==> src/rtl/freq_div_pkg.sv <==
// Shared constants and types for the multi-channel clock divider.
// Reset half-periods give 50/10/1 MHz outputs from a 100 MHz source clock.
package freq_div_pkg;

  localparam int CNT_W  = 8;
  localparam int NUM_CH = 3;

  localparam int RST_HALF_CH0 = 1;
  localparam int RST_HALF_CH1 = 5;
  localparam int RST_HALF_CH2 = 50;

  typedef enum logic [1:0] {
    STOPPED  = 2'd0,
    RUNNING  = 2'd1,
    DRAINING = 2'd2
  } chan_state_t;

  function automatic int reset_half(input int ch);
    case (ch)
      0:       return RST_HALF_CH0;
      1:       return RST_HALF_CH1;
      2:       return RST_HALF_CH2;
      default: return 1;
    endcase
  endfunction

endpackage

==> src/rtl/freq_div_chan.sv <==
// One divider channel: half-period counter, output toggle, one-deep update slot
// that is applied only at a falling boundary or while the channel is stopped.
module freq_div_chan
  import freq_div_pkg::*;
#(
  parameter int               CNT_W    = freq_div_pkg::CNT_W,
  parameter logic [CNT_W-1:0] RST_HALF = CNT_W'(1)
) (
  input  logic             clk,
  input  logic             rst_n,
  input  logic             en,
  input  logic             wr,
  input  logic [CNT_W-1:0] wr_half,
  output logic             clk_out,
  output logic             tick,
  output logic             pending
);

  chan_state_t      state_q, state_d;
  logic [CNT_W-1:0] half_q, half_d;
  logic [CNT_W-1:0] cnt_q, cnt_d;
  logic [CNT_W-1:0] slot_q, slot_d;
  logic             clk_q, clk_d;
  logic             tick_q, tick_d;
  logic             pend_q, pend_d;
  logic             wrap;

  assign wrap = (cnt_q == half_q - CNT_W'(1));

  always_comb begin
    state_d = state_q;
    half_d  = half_q;
    cnt_d   = cnt_q;
    slot_d  = slot_q;
    clk_d   = clk_q;
    tick_d  = 1'b0;
    pend_d  = pend_q;

    case (state_q)
      STOPPED: begin
        clk_d = 1'b0;
        cnt_d = '0;
        if (pend_q) begin
          half_d = slot_q;
          pend_d = 1'b0;
        end else if (en && (half_q != '0)) begin
          state_d = RUNNING;
        end
      end

      RUNNING, DRAINING: begin
        if (!clk_q && !en) begin
          state_d = STOPPED;
          cnt_d   = '0;
        end else begin
          // A disable seen during the high phase is latched so the phase still runs full length
          if (clk_q && !en) state_d = DRAINING;
          if (wrap) begin
            cnt_d = '0;
            clk_d = ~clk_q;
            if (clk_q) begin
              if (state_d == DRAINING) state_d = STOPPED;
              if (pend_q) begin
                half_d = slot_q;
                pend_d = 1'b0;
                if (slot_q == '0) state_d = STOPPED;
              end
            end else begin
              tick_d = 1'b1;
            end
          end else begin
            cnt_d = cnt_q + CNT_W'(1);
          end
        end
      end

      default: state_d = STOPPED;
    endcase

    if (wr) begin
      slot_d = wr_half;
      pend_d = 1'b1;
    end
  end

  always_ff @(posedge clk or negedge rst_n) begin
    if (!rst_n) begin
      state_q <= STOPPED;
      half_q  <= RST_HALF;
      cnt_q   <= '0;
      slot_q  <= '0;
      clk_q   <= 1'b0;
      tick_q  <= 1'b0;
      pend_q  <= 1'b0;
    end else begin
      state_q <= state_d;
      half_q  <= half_d;
      cnt_q   <= cnt_d;
      slot_q  <= slot_d;
      clk_q   <= clk_d;
      tick_q  <= tick_d;
      pend_q  <= pend_d;
    end
  end

  assign clk_out = clk_q;
  assign tick    = tick_q;
  assign pending = pend_q;

endmodule

==> src/rtl/freq_div_ctrl.sv <==
// Multi-channel programmable clock divider: one shared configuration port,
// NUM_CH independent channels and a reset synchronizer for clean release.
module freq_div_ctrl
  import freq_div_pkg::*;
#(
  parameter int CNT_W  = freq_div_pkg::CNT_W,
  parameter int NUM_CH = freq_div_pkg::NUM_CH
) (
  input  logic              CLK_in,
  input  logic              RST_n,
  input  logic              cfg_valid,
  output logic              cfg_ready,
  input  logic [1:0]        cfg_ch,
  input  logic [CNT_W-1:0]  cfg_half,
  input  logic [NUM_CH-1:0] en,
  output logic [NUM_CH-1:0] CLK_out,
  output logic [NUM_CH-1:0] tick,
  output logic [NUM_CH-1:0] pending
);

  logic [1:0]        rst_sync_q, rst_sync_d;
  logic              rst_n_int;
  logic [NUM_CH-1:0] wr_sel;

  // Assertion is immediate; release reaches the channels two edges later
  always_comb begin
    rst_sync_d = {rst_sync_q[0], 1'b1};
  end

  always_ff @(posedge CLK_in or negedge RST_n) begin
    if (!RST_n) rst_sync_q <= '0;
    else        rst_sync_q <= rst_sync_d;
  end

  assign rst_n_int = rst_sync_q[1];

  always_comb begin
    cfg_ready = 1'b0;
    for (int i = 0; i < NUM_CH; i++) begin
      if (int'(cfg_ch) == i) cfg_ready = ~pending[i];
    end
  end

  always_comb begin
    wr_sel = '0;
    for (int i = 0; i < NUM_CH; i++) begin
      wr_sel[i] = cfg_valid && cfg_ready && (int'(cfg_ch) == i);
    end
  end

  for (genvar g = 0; g < NUM_CH; g++) begin : g_chan
    freq_div_chan #(
      .CNT_W    (CNT_W),
      .RST_HALF (CNT_W'(reset_half(g)))
    ) u_chan (
      .clk     (CLK_in),
      .rst_n   (rst_n_int),
      .en      (en[g]),
      .wr      (wr_sel[g]),
      .wr_half (cfg_half),
      .clk_out (CLK_out[g]),
      .tick    (tick[g]),
      .pending (pending[g])
    );
  end

endmodule

==> config.mk <==
export PLATFORM = ihp-sg13g2
export DESIGN_NAME = freq_div_ctrl
export DESIGN_NICKNAME = d
export VERILOG_FILES = /design/src/rtl/freq_div_pkg.sv /design/src/rtl/freq_div_chan.sv /design/src/rtl/freq_div_ctrl.sv
export SDC_FILE = /design/constraint.sdc
export NUM_CORES = 1
export LEC_CHECK = 0
export BUFFER_PORTS_ARGS = -buffer_cell sg13g2_buf_2
export CAP_MARGIN = 20
export CORE_ASPECT_RATIO = 0.9
export CORE_MARGIN = 20
export CORE_UTILIZATION = 55
export CTS_BUF_LIST = sg13g2_buf_4 sg13g2_buf_8
export DETAILED_ROUTE_END_ITERATION = 10
export HOLD_SLACK_MARGIN = 0.03
export PLACE_DENSITY = 0.84
export SYNTH_ARGS = -nofsm -noshare
export SYNTH_HDL_FRONTEND = slang
export SYNTH_SLANG_ARGS = --single-unit
export TNS_END_PERCENT = 10
==> constraint.sdc <==
create_clock -name CLK_in -period 2.6 [get_ports CLK_in]
set_clock_uncertainty 0.05 [all_clocks]
set_input_delay 0.78 -clock CLK_in [delete_from_list [all_inputs] [get_ports CLK_in]]
set_output_delay 0.78 -clock CLK_in [all_outputs]
set_load 0.02 [all_outputs]
==> ihp-sg13g2_excerpts/config.mk <==
# From ihp-sg13g2/config.mk (excerpt)
# A value set with ?= is a default, which the design's own settings replace.
export DONT_USE_CELLS += \
sg13g2_lgcp_1 \
sg13g2_sighold \
sg13g2_slgcp_1 \
sg13g2_dfrbp_2
export CORE_MARGIN ?= 17.5
export PLACE_DENSITY ?= 0.65
export MIN_ROUTING_LAYER    ?= Metal2
export MAX_ROUTING_LAYER    ?= Metal5
==> ihp-sg13g2_excerpts/tech.lef <==
# From ihp-sg13g2/lef/sg13g2_tech.lef (excerpt)
LAYER Metal1
  TYPE ROUTING ;
  DIRECTION HORIZONTAL ;
  PITCH 0.42 ;
  WIDTH 0.16 ;
END Metal1
LAYER Metal2
  TYPE ROUTING ;
  DIRECTION VERTICAL ;
  PITCH 0.48 ;
  WIDTH 0.20 ;
END Metal2
LAYER Metal3
  TYPE ROUTING ;
  DIRECTION HORIZONTAL ;
  PITCH 0.42 ;
  WIDTH 0.20 ;
END Metal3
LAYER Metal4
  TYPE ROUTING ;
  DIRECTION VERTICAL ;
  PITCH 0.48 ;
  WIDTH 0.20 ;
END Metal4
LAYER Metal5
  TYPE ROUTING ;
  DIRECTION HORIZONTAL ;
  PITCH 0.42 ;
  WIDTH 0.20 ;
END Metal5
# From ihp-sg13g2/lef/sg13g2_stdcell.lef (excerpt)
SITE CoreSite
  CLASS CORE ;
  SIZE 0.48 BY 3.78 ;
END CoreSite
==> ihp-sg13g2_excerpts/setRC.tcl <==
# From ihp-sg13g2/setRC.tcl (excerpt)
# kohm/um and pF/um, for estimates until the routed wires are extracted.
set_layer_rc -layer Metal2 -resistance 2.53519E-03 -capacitance 1.69121E-04
set_layer_rc -layer Metal3 -resistance 1.54329E-03 -capacitance 1.82832E-04
set_layer_rc -layer Metal4 -resistance 6.31424E-04 -capacitance 1.66454E-04
set_layer_rc -layer Metal5 -resistance 6.84051E-04 -capacitance 8.57431E-05
set_wire_rc -signal -resistance 2.07259E-03 -capacitance 1.73072E-04
set_wire_rc -clock -resistance 2.48603E-03 -capacitance 1.44812E-04
==> ihp-sg13g2_excerpts/cells.lib <==
/* Excerpt of the cell library that the flow read, with its values unchanged. It holds, for a
   selection of cell families, the type with the most instances after synthesis. It also covers part
   of the worst setup path after synthesis. Delay tables are given for some arcs of that path. Of an
   arc's conditions, only those that set its delay on the path are kept. The other tables are
   samples, cut to their first index points. Other cells, attributes and tables are omitted. */
/* ihp-sg13g2/lib/sg13g2_stdcell_typ_1p20V_25C.lib */
library (sg13g2_stdcell_typ_1p20V_25C) {
  delay_model : table_lookup;
  capacitive_load_unit (1,pf);
  leakage_power_unit : "1pW";
  time_unit : "1ns";
  voltage_unit : "1V";
  nom_temperature : 25;
  nom_voltage : 1.2;
  operating_conditions (sg13g2_stdcell_typ_1p20V_25C) {
    process : 1;
    temperature : 25;
    voltage : 1.2;
  }
  lu_table_template (TIMING_DELAY_7x7ds1) {
    variable_1 : input_net_transition;
    variable_2 : total_output_net_capacitance;
  }
  power_lut_template (passive_POWER_7x1ds1) {
    variable_1 : input_transition_time;
  }
  cell (sg13g2_dfrbpq_1) {
    area : 48.9888;
    cell_leakage_power : 510.516;
    pin (Q) {
      direction : "output";
      function : "IQ";
    }
    pin (CLK) {
      direction : "input";
      capacitance : 0.00276968;
      internal_power () {
        rise_power (passive_POWER_7x1ds1) {
          index_1 ("0.0186, 0.0966, 0.174");
          values ( \
            "0.0110468, 0.0106605, 0.0106869" \
          );
        }
      }
    }
    pin (D) {
      direction : "input";
      capacitance : 0.00141962;
    }
    pin (RESET_B) {
      direction : "input";
      capacitance : 0.00508666;
    }
    ff (IQ,IQN) {
      clear : "RESET_B'";
      clocked_on : "CLK";
      next_state : "D";
    }
  }
  cell (sg13g2_mux2_1) {
    area : 18.144;
    cell_leakage_power : 246.339;
    pin (X) {
      direction : "output";
      function : "(!S*A0)+(S*A1)";
      timing () {
        related_pin : "S";
        timing_sense : negative_unate;
        timing_type : combinational;
        when : "(A0 * !A1)";
        cell_fall (TIMING_DELAY_7x7ds1) {
          index_1 ("0.0186, 0.0966, 0.174, 0.3294, 0.6408, 1.263, 2.5074");
          index_2 ("0.001, 0.0234, 0.039, 0.0648, 0.108, 0.18, 0.3");
          values ( \
            "0.138607, 0.204684, 0.240811, 0.299048, 0.395457, 0.555442, 0.821987", \
            "0.171992, 0.237997, 0.274246, 0.332492, 0.428918, 0.58914, 0.855724", \
            "0.193266, 0.259153, 0.295551, 0.353757, 0.450214, 0.610351, 0.876965", \
            "0.223782, 0.289763, 0.326061, 0.384371, 0.480781, 0.640974, 0.90745", \
            "0.268417, 0.334422, 0.370815, 0.429111, 0.525507, 0.685743, 0.952196", \
            "0.330238, 0.396961, 0.433315, 0.491585, 0.588106, 0.748273, 1.01484", \
            "0.412935, 0.481315, 0.517845, 0.576458, 0.672935, 0.833431, 1.0999" \
          );
        }
      }
    }
    pin (A0) {
      direction : "input";
      capacitance : 0.00278055;
    }
    pin (A1) {
      direction : "input";
      capacitance : 0.00288461;
    }
    pin (S) {
      direction : "input";
      capacitance : 0.00505031;
    }
  }
  cell (sg13g2_o21ai_1) {
    area : 9.072;
    cell_leakage_power : 126.64;
    pin (Y) {
      direction : "output";
      function : "!((A1+A2)*B1)";
      timing () {
        related_pin : "A2";
        timing_sense : negative_unate;
        timing_type : combinational;
        cell_rise (TIMING_DELAY_7x7ds1) {
          index_1 ("0.0186, 0.0966, 0.174, 0.3294, 0.6408, 1.263, 2.5074");
          index_2 ("0.001, 0.0234, 0.039, 0.0648, 0.108, 0.18, 0.3");
          values ( \
            "0.0584838, 0.216364, 0.323736, 0.501108, 0.797254, 1.29094, 2.11355", \
            "0.0878974, 0.251992, 0.359716, 0.537206, 0.834034, 1.32767, 2.1505", \
            "0.108542, 0.286795, 0.394957, 0.572486, 0.869307, 1.3633, 2.186", \
            "0.138326, 0.351492, 0.466028, 0.646014, 0.942668, 1.43697, 2.25916", \
            "0.182284, 0.454787, 0.590403, 0.787454, 1.09313, 1.58775, 2.4096", \
            "0.246029, 0.602823, 0.773941, 1.01491, 1.36082, 1.8818, 2.7062", \
            "0.341258, 0.812032, 1.03885, 1.34698, 1.78162, 2.39048, 3.28783" \
          );
        }
      }
    }
    pin (A1) {
      direction : "input";
      capacitance : 0.00337155;
    }
    pin (A2) {
      direction : "input";
      capacitance : 0.0033406;
    }
    pin (B1) {
      direction : "input";
      capacitance : 0.00320963;
    }
  }
}
Cells and area after synthesis, for the excerpt's cell types
- instances and area (library cell ; count ; total area (um^2)):
    dfrbpq_1 ; 89 ; 4360.0
    o21ai_1 ; 53 ; 480.8
    mux2_1 ; 49 ; 889.1
    types not in the excerpt (33) ; 347 ; 3341.7
    all cells ; 538 ; 9071.6

Worst setup path after synthesis, arc by arc
No wires, ideal clock.
- kind: in2out
- arrival at the input port: 0.7800 ns
- arcs (library cell ; arc ; transitions ; input slew (ns) ; fanout ; load capacitance (pF) ; arc delay (ns) ; arrival at the output (ns)):
    mux2_1 ; S -> X ; rise -> fall ; 0.0000 ; 1 ; 0.0032 ; 0.1370 ; 0.9170
    o21ai_1 ; A2 -> Y ; fall -> rise ; 0.0368 ; 1 ; 0.0200 ; 0.2005 ; 1.1175
- data arrival time: 1.1175 ns
- required time: 1.7700 ns
- setup slack: 0.6525 ns

==> out/qor.csv <==
metric;value;unit
clockBufferDepth;2;
nFillCells;793;
ios;26;
cp_max_fo;3;
critPathMaxStageDelay;160;ps
period_share;0.7824;
vias_per_cell;6.702;
post-synth-top-area-cell;dfrbpq_1;
slew-limit-headroom;0.7832;
gr-total-overflow;0;
synth_comb_area_leader;simple AND/OR/NAND/NOR gates;
finalNetCount;579;
num_rows;31;
synthFlopType;dfrbpq_1;
timing.fmax;491.6;MHz
track_usage;0.07056;
tritoncts;built;
drive_above_1_share;0.1004;
synth-simple-area-share;0.2084;
synth.area.mux_share;0.1112;
syn_nets;554;
worst_pin_slew;543.5;ps
tns;0;ps
cts-root-buf;buf_4;
run_status;finished, violations left;
hold_buffers;0;
path_class;in2out;
diodes;0;
synth_warnings;1;
seq_area_frac_synth;0.4806;
grt_max_degree;17;
ctsResizeCount;0;
cts_buffers;17;
ys_top_cells_by_area;dfrbpq_1 (48%), mux2_1 (9.8%), o21ai_1 (5.3%);
p_per_area;449.3;nW/um^2
cts.sinks;89;
grt.busiest_layer;Metal2;
syn_inst;538;
final_hold_viol_count;0;
period_needed;2034;ps
postRouteAntennaNets;0;
dr.pass1.iters;5;
synth-compound-area-share;0.09316;
synth.top_cell.area_share;0.4806;
total_power;4255;uW
required;1770;ps
synth-xor-area-share;0.03840;
initial_utilization;0.5740;
multiInputGateArea;4093;um^2
syn_area_per_cell;16.86;um^2
dieArea;28380;um^2
die_w;175.4;um
avgRoutedWirePerCell;24.98;um
crit_chain;buf_2 -> mux2_1 -> o21ai_1 -> buf_2;
via_count;3807;
cp_slowest_cell;mux2_1;
grt_pass1_vias;3811;
metal4_usage;0.0009634;
use_metal3;0.1051;
crit_path_start_kind;input pin;
grt_setup_unrepaired;false;
drtIter0Drc;288;
wirelength;14190;um
die_h;161.8;um
nWellTaps;0;
cpMostUsedCell;buf_2;
setup_ws;565.8;ps
dpl.cell_count;544;
syn_area;9072;um^2
clk_pin_slew;30;ps
peakVddDrop;4.049;mV
end_kind;primary output;
drv_fanout;1;
cp_top_family;buffers and inverters;
report.final.slew_viol_count;0;
cp_data_arrival_time;1200;ps
grt_pass1_wl;23580;um
gp_congestion;0.4900;
ys_seq_elements;89;
hpwl;10910;um
metal2_usage;0.1864;
antenna_found_initial;0;
final_cells;568;
drc;0;
leakagePower;0.4511;uW
clock_latency;340;ps
cp.buffers_inverters;2;
hold_path.class;reg2reg;
violations;fanout limit;
synthDistinctLibCells;36;
pre_cts_slack;561.1;ps
max-cap-violations;0;
finalSetupViolations;0;
htree_num_levels;4;
cts_setup_buffers;0;
syn_to_final_growth;4.400;%
r2r_setup_slack;580;ps
io_buffers;25;
seq_area;4360;um^2
core-area;15810;um^2
-- metrics by stage --
step,area [um^2],hold slack [ps],util
floorplan,9072,133.6,-
global placement,9041,138.2,0.5720
detailed placement,9041,143.6,0.5720
CTS,9471,153.0,0.5992
global route,9471,155.4,0.5992
finish,9471,150.5,0.5992
-- path summary, 6_finish.rpt --
path	startpoint	endpoint	depth (start not counted)
setup reg to reg	g_chan[2].u_chan.half_q[1]$_DFFE_PN1P_	g_chan[2].u_chan.half_q[7]$_DFFE_PN0P_	8
hold / removal	rst_sync_q[0]$_DFF_PN0_	rst_sync_q[1]$_DFF_PN0_	0
hold reg to reg	rst_sync_q[0]$_DFF_PN0_	rst_sync_q[1]$_DFF_PN0_	0
min in group asynchronous	rst_sync_q[1]$_DFF_PN0_	g_chan[2].u_chan.slot_q[1]$_DFFE_PN0P_	0
max in group asynchronous	rst_sync_q[1]$_DFF_PN0_	g_chan[0].u_chan.cnt_q[0]$_DFFE_PN0P_	3
setup / recovery	cfg_ch[1]	cfg_ready	4
-- Yosys cell counts (all sizes together), types with 6 or more instances --
master	n
a21oi	21
o21ai	53
nand2	40
nand2b	11
a22oi	11
dfrbpq	89
xnor2	14
buf	46
and3	6
nor3	21
mux2	55
inv	29
nand3	18
nor2	42
xor2	10
and2	15
nor2b	14
nor4	14
-- routing by layer --
layer,vias to the layer above,wire length [um]
Metal1,1966,-
Metal5,-,0
Metal2,1738,7709
Metal3,103,5979
Metal4,0,497
-- final cells by class --
class	instances	area share
clock inverters	7	0.004023
inverters	29	0.01667
repair buffers	52	0.04464
clock buffers	17	0.04138
multi-input cells	373	0.4322
tie cells	1	0.0007663
flip-flops and latches	89	0.4603
-- cell families after synthesis --
kind of cell	after synthesis
other cells	1
xor+xnor	24
compound gates	89
flops	89
mux	55
buf+inv	75
simple gates	205
-- worst reg2reg max path: stages, from the launching register on --
cell,delay [ps]
dfrbpq_1,210
nor2b_2,170
nand3_1,160
xnor2_1,130
a221oi_1,160
buf_1,200
nor4_2,90
o21ai_1,450
mux2_2,290
-- power by group --
| group | internal [uW] | switching [uW] |
|---|---|---|
| combinational | 483 | 415 |
| sequential | 2320 | 231 |
| clock | 472 | 338 |
| total | 3270 | 985 |
-- cell usage in the layout, fill, tap and decap left out --
| cell type | instances |
|---|---|
| a21o_1 | 2 |
| a21oi_1 | 21 |
| a221oi_1 | 2 |
| a22oi_1 | 11 |
| and2_1 | 15 |
| and3_1 | 6 |
| and4_1 | 3 |
| buf_1 | 27 |
| buf_2 | 25 |
| buf_4 | 1 |
| buf_8 | 16 |
| dfrbpq_1 | 89 |
| inv_1 | 36 |
| mux2_1 | 49 |
| mux2_2 | 6 |
| nand2_1 | 40 |
| nand2b_1 | 10 |
| nand2b_2 | 1 |
| nand3_1 | 18 |
| nand3b_1 | 2 |
| nand4_1 | 5 |
| nor2_1 | 42 |
| nor2b_1 | 11 |
| nor2b_2 | 3 |
| nor3_1 | 20 |
| nor3_2 | 1 |
| nor4_1 | 11 |
| nor4_2 | 3 |
| o21ai_1 | 53 |
| or2_1 | 4 |
| or2_2 | 1 |
| or3_1 | 4 |
| or4_1 | 5 |
| tiehi | 1 |
| xnor2_1 | 14 |
| xor2_1 | 10 |
-- registers in the layout, indices dropped and copies added, names as in the netlist --
name,flops
g_chan.u_chan.tick,3
g_chan.u_chan.cnt_q,24
rst_sync_q,2
g_chan.u_chan.slot_q,24
g_chan.u_chan.clk_out,3
g_chan.u_chan.state_q,6
g_chan.u_chan.half_q,24
g_chan.u_chan.pending,3
Power figures use the tool's default switching activity.
